### config.mk
export PLATFORM = ihp-sg13g2
export DESIGN_NAME = uart_rx_flat
export DESIGN_NICKNAME = d
export VERILOG_FILES = /design/src/rtl/uart_rx_pkg.sv /design/src/rtl/uart_rx_if.sv /design/src/rtl/uart_rx_sync.sv /design/src/rtl/uart_rx.sv /design/src/flat_wrapper.sv
export SDC_FILE = /design/constraint.sdc
export NUM_CORES = 1
export LEC_CHECK = 0
export BUFFER_PORTS_ARGS = -buffer_cell sg13g2_buf_2
export CORE_ASPECT_RATIO = 2
export CORE_MARGIN = 25
export CORE_UTILIZATION = 45
export CTS_BUF_LIST = sg13g2_buf_8 sg13g2_buf_16
export CTS_CLUSTER_DIAMETER = 120
export CTS_CLUSTER_SIZE = 5
export DETAILED_ROUTE_END_ITERATION = 10
export PLACE_DENSITY = 0.68
export SETUP_SLACK_MARGIN = 0.3
export SYNTH_ARGS = -nofsm -noshare
export SYNTH_HDL_FRONTEND = slang
export SYNTH_SLANG_ARGS = --single-unit
### constraint.sdc
create_clock -name clk -period 1.3 [get_ports clk]
set_input_delay 0.195 -clock clk [delete_from_list [all_inputs] [get_ports clk]]
set_output_delay 0.195 -clock clk [all_outputs]
set_load 0.005 [all_outputs]
### src/rtl/uart_rx_pkg.sv
`default_nettype none
// =============================================================================
// Module      : uart_rx_pkg
// Description : Shared UART types, default frame size and bit-timing helper.
// Revision    : 1.0 - initial release
// =============================================================================
package uart_rx_pkg;

    typedef enum logic [1:0] {
        IDLE  = 2'd0,
        START = 2'd1,
        DATA  = 2'd2,
        STOP  = 2'd3
    } uart_state_t;

    localparam int UART_DATA_BITS = 8;

    // Divider value is one less than the bit period in clock cycles.
    function automatic int unsigned clkdiv_calc(input int unsigned clk_hz,
                                                input int unsigned baud);
        return clk_hz / baud - 1;
    endfunction

endpackage
`default_nettype wire

### src/rtl/uart_rx_if.sv
`default_nettype none
// =============================================================================
// Module      : uart_rx_if
// Description : Serial line, bit-timing control and received-byte signals.
// Revision    : 1.0 - initial release
// =============================================================================
interface uart_rx_if #(
    parameter int DATA_BITS = 8,
    parameter int CLKDIV_W  = 16
);
    logic [CLKDIV_W-1:0]  clkdiv;
    logic                 rx_serial;
    logic [DATA_BITS-1:0] rx_dout;
    logic                 rx_done;
    logic                 rx_busy;
    logic                 frame_err;

    modport master (
        output clkdiv, rx_serial,
        input  rx_dout, rx_done, rx_busy, frame_err
    );

    modport slave (
        input  clkdiv, rx_serial,
        output rx_dout, rx_done, rx_busy, frame_err
    );
endinterface
`default_nettype wire

### src/rtl/uart_rx_sync.sv
`default_nettype none
// =============================================================================
// Module      : uart_rx_sync
// Description : Two-flop synchroniser with a parameterised reset value.
// Revision    : 1.0 - initial release
// =============================================================================
module uart_rx_sync #(
    parameter logic RST_VAL = 1'b1
) (
    input  wire logic clk,
    input  wire logic srstn,
    input  wire logic i_d,
    output logic      o_q
);
    logic r_meta;
    logic r_sync;

    always_ff @(posedge clk) begin
        if (!srstn) begin
            r_meta <= RST_VAL;
            r_sync <= RST_VAL;
        end else begin
            r_meta <= i_d;
            r_sync <= r_meta;
        end
    end

    assign o_q = r_sync;
endmodule
`default_nettype wire

### src/rtl/uart_rx.sv
`default_nettype none
// =============================================================================
// Module      : uart_rx
// Description : UART receiver, 1 start / DATA_BITS data LSB first / 1 stop.
// Revision    : 1.0 - initial release
// =============================================================================
module uart_rx
    import uart_rx_pkg::*;
#(
    parameter int DATA_BITS = UART_DATA_BITS,
    parameter int CLKDIV_W  = 16
) (
    input  wire logic clk,
    input  wire logic srstn,
    uart_rx_if.slave  bus
);
    localparam int                c_idx_w    = (DATA_BITS > 1) ? $clog2(DATA_BITS) : 1;
    localparam logic [c_idx_w-1:0] c_last_idx = c_idx_w'(DATA_BITS - 1);
    localparam logic [CLKDIV_W-1:0] c_one     = CLKDIV_W'(1);

    uart_state_t          r_state;
    logic [CLKDIV_W-1:0]  r_cnt;
    logic [CLKDIV_W-1:0]  r_div;
    logic [c_idx_w-1:0]   r_bit_idx;
    logic [DATA_BITS-1:0] r_shift;
    logic [DATA_BITS-1:0] r_dout;
    logic                 r_armed;
    logic                 r_done;
    logic                 r_busy;
    logic                 r_ferr;

    logic w_line;
    logic w_mid;
    logic w_bit_end;

    uart_rx_sync #(.RST_VAL(1'b1)) u_sync (
        .clk   (clk),
        .srstn (srstn),
        .i_d   (bus.rx_serial),
        .o_q   (w_line)
    );

    assign w_mid     = (r_cnt == (r_div >> 1));
    assign w_bit_end = (r_cnt == r_div);

    always_ff @(posedge clk) begin
        if (!srstn) begin
            r_state   <= IDLE;
            r_cnt     <= '0;
            r_div     <= '0;
            r_bit_idx <= '0;
            r_shift   <= '0;
            r_dout    <= '0;
            r_armed   <= 1'b0;
            r_done    <= 1'b0;
            r_busy    <= 1'b0;
            r_ferr    <= 1'b0;
        end else begin
            r_done <= 1'b0;
            r_ferr <= 1'b0;
            case (r_state)
                IDLE: begin
                    // A low line only counts as a start once it has been seen high,
                    // so a break after a framing error is not re-received.
                    if (w_line) begin
                        r_armed <= 1'b1;
                    end else if (r_armed) begin
                        r_state <= START;
                        r_div   <= bus.clkdiv;
                        r_cnt   <= '0;
                        r_busy  <= 1'b1;
                    end
                end
                START: begin
                    if (w_mid) begin
                        r_cnt <= '0;
                        if (!w_line) begin
                            r_state   <= DATA;
                            r_bit_idx <= '0;
                        end else begin
                            r_state <= IDLE;
                            r_busy  <= 1'b0;
                        end
                    end else begin
                        r_cnt <= r_cnt + c_one;
                    end
                end
                DATA: begin
                    if (w_bit_end) begin
                        r_cnt              <= '0;
                        r_shift[r_bit_idx] <= w_line;
                        if (r_bit_idx == c_last_idx) begin
                            r_state <= STOP;
                        end else begin
                            r_bit_idx <= r_bit_idx + 1'b1;
                        end
                    end else begin
                        r_cnt <= r_cnt + c_one;
                    end
                end
                STOP: begin
                    if (w_bit_end) begin
                        r_cnt   <= '0;
                        r_state <= IDLE;
                        r_busy  <= 1'b0;
                        if (w_line) begin
                            r_dout <= r_shift;
                            r_done <= 1'b1;
                        end else begin
                            r_ferr  <= 1'b1;
                            r_armed <= 1'b0;
                        end
                    end else begin
                        r_cnt <= r_cnt + c_one;
                    end
                end
                default: begin
                    r_state <= IDLE;
                    r_busy  <= 1'b0;
                end
            endcase
        end
    end

    assign bus.rx_dout   = r_dout;
    assign bus.rx_done   = r_done;
    assign bus.rx_busy   = r_busy;
    assign bus.frame_err = r_ferr;
endmodule
`default_nettype wire
### src/flat_wrapper.sv
// flat-port wrapper written by rule: the top's interface ports become plain ports
module uart_rx_flat import uart_rx_pkg::*;
#(
    parameter int DATA_BITS = UART_DATA_BITS,
    parameter int CLKDIV_W  = 16
)
  (clk, srstn, bus_clkdiv, bus_rx_serial, bus_rx_dout, bus_rx_done, bus_rx_busy, bus_frame_err);
  uart_rx_if #(.DATA_BITS(DATA_BITS), .CLKDIV_W(CLKDIV_W)) bus_i ();
  input  wire logic clk;
  input  wire logic srstn;
  input wire logic [$bits(bus_i.clkdiv)-1:0] bus_clkdiv;
  input wire logic [$bits(bus_i.rx_serial)-1:0] bus_rx_serial;
  output wire logic [$bits(bus_i.rx_dout)-1:0] bus_rx_dout;
  output wire logic [$bits(bus_i.rx_done)-1:0] bus_rx_done;
  output wire logic [$bits(bus_i.rx_busy)-1:0] bus_rx_busy;
  output wire logic [$bits(bus_i.frame_err)-1:0] bus_frame_err;
  assign bus_i.clkdiv = bus_clkdiv;
  assign bus_i.rx_serial = bus_rx_serial;
  assign bus_rx_dout = bus_i.rx_dout;
  assign bus_rx_done = bus_i.rx_done;
  assign bus_rx_busy = bus_i.rx_busy;
  assign bus_frame_err = bus_i.frame_err;
  uart_rx #(.DATA_BITS(DATA_BITS), .CLKDIV_W(CLKDIV_W)) u_core (.clk(clk), .srstn(srstn), .bus(bus_i));
endmodule
==> results list, run 1 <==
* Unique masters post-synth: 29
- The region available for standard cell placement spans roughly 12,000 µm².
- The clock passes through at most 2 buffers.
- The detailed router put a total of roughly 7400 µm of wire on Metal2.
* Clk Latency, worst-skew pair: just under 0.3 ns
* Type of destination of the critical path: flip-flop
* Count of yosys warnings during synthesis: 1
* Total power consumption of the routed design: between 5 and 6 mW
* Syn_area_per_cell: 18.3 µm²
- The library cells used most frequently in the layout, excluding fill and tap cells, are sg13g2_buf_1, sg13g2_tiehi, sg13g2_dfrbpq_1, sg13g2_buf_2, sg13g2_xor2_1.
* Data arrival time of the worst path: approximately 1.6 ns
- The repair_antennas step left the layout with diodes totalling 0.
- Logic depth of the worst register-to-register path: 10
- WL/cell: between 20 and 25 µm
- The number of antenna violations at the first check in global routing is 0.
- Iteration count of the initial detailed-routing pass: 4
- Max-cap viol count: 0
- Across all hold checks on the routed design, the worst slack comes to about 0.06 ns.
- Number of design-rule violations left by the first detailed-router iteration: roughly 120
- Sum of routed wire length over all layers: approximately 12,000 µm
* DRC violation count after routing: 0
- Fin nets: about 500
- In the synthesized netlist the dominant register cell turns out to be sg13g2_dfrbpq_1.
- From synthesis to final layout, the design area changed by 44.5%.
* Hold Violations, Final: 0
- Final critical-path share of the clock period: 1.08
- Setup CP Type: flip-flop to flip-flop
- The tightest min-delay check is of the input pin to flip-flop type.
- Final instance count without filler cells: between 500 and 600
* Initial core utilization: 0.466
- Metal3 wirelength from detailed routing: 3540 µm
* Hold buffers post-CTS: 0
- Across every metal layer, demand over resource in global routing totals 0.0614.
* Height of the die: approximately 210 µm
* Number of standard-cell rows in the floorplan: between 40 and 50
* Static Leakage: 310 nW
- Fillers: between 500 and 600
- The max-slew violation count was 0.
- CTS placed an instance of sg13g2_buf_8 at the clock tree root.
* CTS clk-pin slew, worst paths: ~0.030 ns
- Hold Crit Endpoint: u_core.u_sync.r_meta
- 30 I/O pins were placed.
- Highest achievable clock rate: between 700 and 800 MHz
* Vias in the first global route: around 2,600
* Maximum net fanout on the critical path: 3
- Required @ worst endpoint: around 1.5 ns
- IR analysis of the VDD net gives a maximum drop of between 9 and 10 mV.
- Worst Tran Pin Value: around 0.22 ns
- Final setup vio count: 37
- Cell area after synthesis: 5690 µm²
* Time the final worst path needs with I/O delays and setup: 1.41 ns
- Worst relative slew slack: 0.913
- Counting the buffers created by CTS gives 17.
- Routability-driven placement finished with a final weighted congestion of roughly 0.45.
* Number of antenna-violating nets in the routed design: 0
- Hold path depth: 2
- Global routing finished with a remaining overflow of 0.
* Pins over their fanout limit: 1
* Count of port buffers added during placement: 29
- Most common library cell in the layout ignoring fill and taps: sg13g2_buf_1
* Post-synthesis sequential area ratio: 0.508
- Worst setup skew after layout: roughly 0.0055 ns
* Num Clock Sinks: 59
* Synthesis-stage register bit count: slightly below 60
- Tapcells: 0
- Dividing the detail-routed via count by the number of cells gives between 5 and 6.
- Slack of the critical path: -0.110 ns
- Cell count after synthesis: 310
- Violated checks: fanout limit, setup timing
* Worst hold start: bus_rx_serial
* Setup slack after placement: -0.165 ns
- Die outline area: ~27,000 µm²
- Setup repair after global routing missed its margin: true
* Dpl hpwl: about 8600 µm
* Cell accounting for the most synthesized area: sg13g2_dfrbpq_1
* Layout cell share with drive strength beyond 1: 0.272
- Startpoint of the worst-slack reg-to-reg timing path: u_core.r_cnt[12]
- The flow ran to the end, but the final reports show violations.
- In this run the critical register-to-register path is captured at u_core.r_bit_idx[1].
- Clock tree from TritonCTS: done
- Total placed cells including tap cells: about 460
- Total Metal4 wirelength after detailed routing: ~560 µm
- Yosys top cell area share: 0.508
* Global-route wire length before repair: 17,500 µm
* Power Dens Cells: 712 nW/µm²
- In this run the horizontal extent of the chip is ~130 µm.
- Kind of start point of the critical path: flip-flop
- Summing over every cut layer, the via total after detailed routing is 2,644.
* Pin count of the biggest net entering global routing: 17
- Setup slack on the worst reg-to-reg path comes out at -0.11 ns.
- Clock H-tree levels: 4
- Largest cells by area after synthesis: sg13g2_dfrbpq_1, sg13g2_xor2_1, sg13g2_mux2_1
[worst max-delay path, cell delays in order (launching register included)]
cell,delay (ns)
sg13g2_dfrbpq_1,0.19
sg13g2_buf_1,0.09
sg13g2_xor2_1,0.12
sg13g2_nor4_2,0.16
sg13g2_buf_1,0.11
sg13g2_buf_1,0.06
sg13g2_and4_1,0.16
sg13g2_a22oi_1,0.11
sg13g2_buf_2,0.11
sg13g2_o21ai_1,0.10
sg13g2_a21oi_1,0.08
[layout make-up]
type | instances | area (µm²) | share of cell area
multi-input combinational | 227 | 2800 | 0.340
timing repair buffer | 121 | 1220 | 0.148
clock buffer | 17 | 749 | 0.0912
sequential | 59 | 2920 | 0.355
tie | 59 | 428 | 0.0521
clock inverter | 12 | 65.3 | 0.00795
inverter | 8 | 43.5 | 0.00530
[cell usage after synthesis, types with 5 or more instances]
cell type,number
sg13g2_and4_1,7
sg13g2_nand4_1,5
sg13g2_inv_1,8
sg13g2_nor4_1,10
sg13g2_xnor2_1,8
sg13g2_dfrbpq_1,59
sg13g2_nor3_1,8
sg13g2_nand3_1,13
sg13g2_xor2_1,37
sg13g2_nand2b_1,14
sg13g2_a21oi_1,16
sg13g2_and2_1,29
sg13g2_nand2_1,21
sg13g2_nor2_1,20
sg13g2_buf_1,7
sg13g2_mux2_1,23
[logic make-up (layout without fill, tap and decap cells)]
group / Yosys count / in the layout / synth area share
simple gates: 135 / 135 / 0.218
xor+xnor: 45 / 45 / 0.115
compound gates: 24 / 24 / 0.0412
buf+inv: 23 / 158 / 0.0434
flops: 59 / 59 / 0.508
mux: 23 / 23 / 0.0734
other cells: 1 / 59 / 0.00128
[per-stage QoR]
step | TNS [ns] | util | instance area (µm²)
6_report | -3.17 | 0.673 | 8220
3_3_place_gp | -2.96 | 0.565 | 6890
5_1_grt | -6.64 | 0.673 | 8220
2_1_floorplan | -0.00289 | - | 6280
3_5_place_dp | -3.29 | 0.565 | 6890
4_1_cts | -1.19 | 0.654 | 7980
[power by group]
| part | internal (mW) | switching, mW | total [mW] |
|---|---|---|---|
| registers | 2.53 | 0.0255 | 2.55 |
| logic | 0.373 | 0.354 | 0.727 |
| clock network | 1.86 | 0.700 | 2.56 |
| total | 4.77 | 1.08 | 5.85 |
[flip-flops by register name (all words and copies together) (netlist names)]
signal                flops
u_core.r_bit_idx          3
u_core.r_cnt             16
u_core.bus.frame_err      1
u_core.bus.rx_busy        1
u_core.bus.rx_dout        8
u_core.u_sync.r_meta      1
u_core.r_state            2
u_core.bus.rx_done        1
u_core.r_shift            8
u_core.r_armed            1
u_core.r_div             16
u_core.u_sync.o_q         1
[timing repair]
item,in CTS,in global routing
setup buffers,15,4
setup endpoints to repair,57,53
pin swaps,16,20
resized for setup,32,31
[metal layers]
metal	GRT usage	share of wire	vias to the layer above
Metal5	0	0	-
Metal4	0.00397	0.049	0
Metal3	0.0713	0.31	75
Metal2	0.181	0.64	1147
Metal1	-	-	1422
[worst max path at each step]
| stage | startpoint | end | depth (start not counted) |
|---|---|---|---|
| final | u_core.r_cnt[12] | u_core.r_bit_idx[1] | 10 |
| after CTS | u_core.r_div[2] | u_core.r_cnt[2] | 8 |
| after floorplan | u_core.r_cnt[8] | u_core.bus.rx_dout[6] | 9 |
| after global routing | u_core.r_cnt[6] | u_core.r_cnt[2] | 8 |
| after global placement | u_core.r_cnt[6] | u_core.r_cnt[8] | 8 |
| after detailed placement | u_core.r_cnt[6] | u_core.r_cnt[2] | 8 |
(Power assumes the default switching activity.)
==> run 2, diff against run 1 <==
Settings changed: BUFFER_PORTS_ARGS -buffer_cell sg13g2_buf_2 to -buffer_cell sg13g2_buf_1.
==> run 2 against run 1 <==
The flow still finishes with violations (fanout limit, setup timing). Sequential cell count unchanged. Global-route usage shrank 0.25 points. Critical path type unchanged. Combinational power shrank 8.4%. Clock power hardly changed. Critical endpoint is now u_core.r_shift[6]. Cell count fell by 1.8%.
==> results list, run 2 (synthesis gave the netlist of run 1 again) <==
* Outcome: finished, violations left
* Violated checks: fanout limit, setup timing
- Summed over all layers, the global routing overflow is 0.
- Dividing the final minimum period by the clock period gives 1.04.
- On the critical path, the stage with the largest delay is an instance of sg13g2_and4_1.
* CTS clk-pin slew, worst paths: 0.03 ns
- The final route contains 2,592 vias.
- Hold Crit Endpoint: u_core.u_sync.r_meta
* Slack of the critical path: -0.0501 ns
- The setup path with the least slack is of type flip-flop to flip-flop.
* Combinational share of power: 0.115
- Hold path depth: 2
- Summing all multi-input logic gate instances after layout gives around 2800 µm².
- Routability-driven placement finished with a final weighted congestion of between 0.4 and 0.5.
* Static Leakage: ~320 nW
- Number of design-rule violations left by the first detailed-router iteration: about 120
- Total placed cells including tap cells: approximately 450
- In this run the clock root is driven by a sg13g2_buf_8.
- Leaving out fill and tap cells, the most frequent cell in the layout is sg13g2_buf_1.
* Initial core utilization: 0.466
* Time the final worst path needs with I/O delays and setup: about 1.4 ns
* Fin Hold WS: ~0.06 ns
* Largest regs: u_core.r_cnt: 16 flops, u_core.r_div: 16 flops
- In the final layout, flip-flops and latches occupy slightly below 3000 µm².
- Worst-case clock buffer depth: 2
- Vias in the first global route: 2,615
- After detailed routing, the number of vias per cell comes to roughly 5.2.
* Setup slack, reg-to-reg: -0.05 ns
* Final setup vio count: 32
- Number of antenna violations at the first check in global routing: 0
- In this run the remaining antenna-violating nets after routing total 0.
* Hold buffers post-CTS: 0
* Logic depth of the worst register-to-register path: 7
* CP max stage delay: roughly 0.22 ns
- In this run the number of H-tree levels came out at 4.
- Leaving out fill and tap cells, the most frequent cells in the layout are sg13g2_buf_1, sg13g2_tiehi, sg13g2_dfrbpq_1, sg13g2_xor2_1, sg13g2_and2_1.
* Hold Violations, Final: 0
* Iteration count of the initial detailed-routing pass: 4
- Die outline area: 27,100 µm²
- Entering global routing, the biggest net connects 17 pins.
* Setup repair after global routing missed its margin: true
- Total global-route track usage: 0.0588
- DRC violation count after routing: 0
- The flow inserted 0 tap cells.
- Timing analysis after detailed placement gives a worst setup slack of -0.0876 ns.
* Proportion of total power due to net switching: 0.183
- Clock tree from TritonCTS: done
- Dpl hpwl: approximately 8600 µm
- In this run the standard cell core region covers 12,200 µm².
- Diodes inserted: 0
- Critical register-to-register path endpoint: u_core.r_shift[6]
* Power Dens Cells: just over 700 nW/µm²
- Global-route wire length before repair: 17,000 µm
- Measured along the y axis, the die boundary spans ~210 µm.
- Sw power: 1.06 mW
- Worst setup skew after layout: 0.00849 ns
- Pins over their fanout limit: 1
* Data arrival time of the worst path: between 1.5 and 2 ns
* Final-report max-slew violation count: 0
* Final instance count without filler cells: between 400 and 500
- The floorplan has 41 rows.
- In this run the most critical hold path is launched from bus_rx_serial.
* Sum of routed wire length over all layers: about 11,000 µm
- Chip width: 129 µm
* Maximum net fanout on the critical path: 5
- Num Clock Sinks: between 50 and 60
- Of the total power, the clock network draws 0.444.
* Startpoint of the worst-slack reg-to-reg timing path: u_core.r_cnt[12]
- Headroom to the max-slew limit came out at 0.919.
- Fillers: 590
* Kind of start point of the critical path: flip-flop
* Worst Tran Pin Value: between 0.2 and 0.25 ns
- Relative to the synthesized area, the layout overhead comes to 41.3%.
- Required @ worst endpoint: about 1.5 ns
* Type of the most critical hold path: input pin to flip-flop
* Sequential group share of total power: 0.441
- Type of destination of the critical path: flip-flop
- Highest achievable clock rate: roughly 740 MHz
- After the last flow step, the layout net total stands at 501.
- Maximum ir drop on the vdd rail: approximately 11 mV
- Max-cap viol count: 0
* Cell-internal power: 4.73 mW
* Clk Latency, worst-skew pair: 0.29 ns
- TritonCTS Buffers: 17
* Layout cell share with drive strength beyond 1: 0.215
* WL/cell: around 22 µm
- Port buffering added 29 buffers.
- Cells along the critical path: xor2_1, nor4_2, and4_1, buf_8, nand3_1, mux2_1, and2_1
* I/O pin total: 30
[run 2: cell count changes in the layout (fill, tap and decap cells not counted), sizes merged]
cell / change
buf: -11
inv: +2
[run 2: area by class of cell]
class | count | share of cell area
Clock buffer | 17 | 0.0933
Timing Repair Buffer | 110 | 0.125
Inverter | 8 | 0.00542
Tie cell | 59 | 0.0533
Multi-Input combinational cell | 227 | 0.350
Sequential cell | 59 | 0.364
Clock inverter | 14 | 0.00949
[run 2: stage by stage]
step	setup TNS, ns	cell area (µm²)	total power, mW	util
2_1_floorplan	-0.00289	6280	2.95	-
3_3_place_gp	-1.01	6820	3.09	0.559
3_5_place_dp	-1.48	6820	3.09	0.559
4_1_cts	-0.426	7860	5.74	0.644
5_1_grt	-3.24	8030	5.97	0.659
6_report	-0.930	8030	5.79	0.659
[run 2: per-layer routing]
layer | global-route usage | routed length (µm) | up-vias
Metal2 | 0.170 | 6720 | 1110
Metal5 | 0 | 0 | -
Metal1 | - | - | 1398
Metal3 | 0.0686 | 3480 | 84
Metal4 | 0.00646 | 868 | 0
[run 2: what timing repair did]
item	CTS	global route
endpoints found under the setup margin	57	56
gates resized for setup	40	27
setup buffers	3	7
pin swaps	21	13
[run 2: worst max path at each step]
stage,cells past startpoint,startpoint,slack (ns),to
after floorplan,9,u_core.r_cnt[8],-0.003,u_core.bus.rx_dout[6]
final,7,u_core.r_cnt[12],-0.05,u_core.r_shift[6]
after global placement,7,u_core.r_div[11],-0.07,u_core.r_cnt[10]
after CTS,7,u_core.r_cnt[2],-0.04,u_core.r_shift[6]
after global routing,8,u_core.r_div[2],-0.13,u_core.r_cnt[7]
after detailed placement,7,u_core.r_div[11],-0.09,u_core.r_cnt[10]
[run 2: power by group through the flow]
stage,sequential [mW],combinational [mW],clock [mW]
after floorplan,2.56,0.390,0
after global placement,2.57,0.514,0
after detailed placement,2.57,0.519,0
after CTS,2.55,0.573,2.61
after global routing,2.56,0.723,2.69
final,2.55,0.666,2.57
[run 2: critical path, delay by kind of cell (launching register included)]
| family | cells | cell delay (ns) |
|---|---|---|
| xor gates and xnor gates | 1 | 0.14 |
| buffers and inverters | 1 | 0.10 |
| DFF | 1 | 0.20 |
| muxes | 1 | 0.17 |
| and+or+nand+nor | 4 | 0.62 |
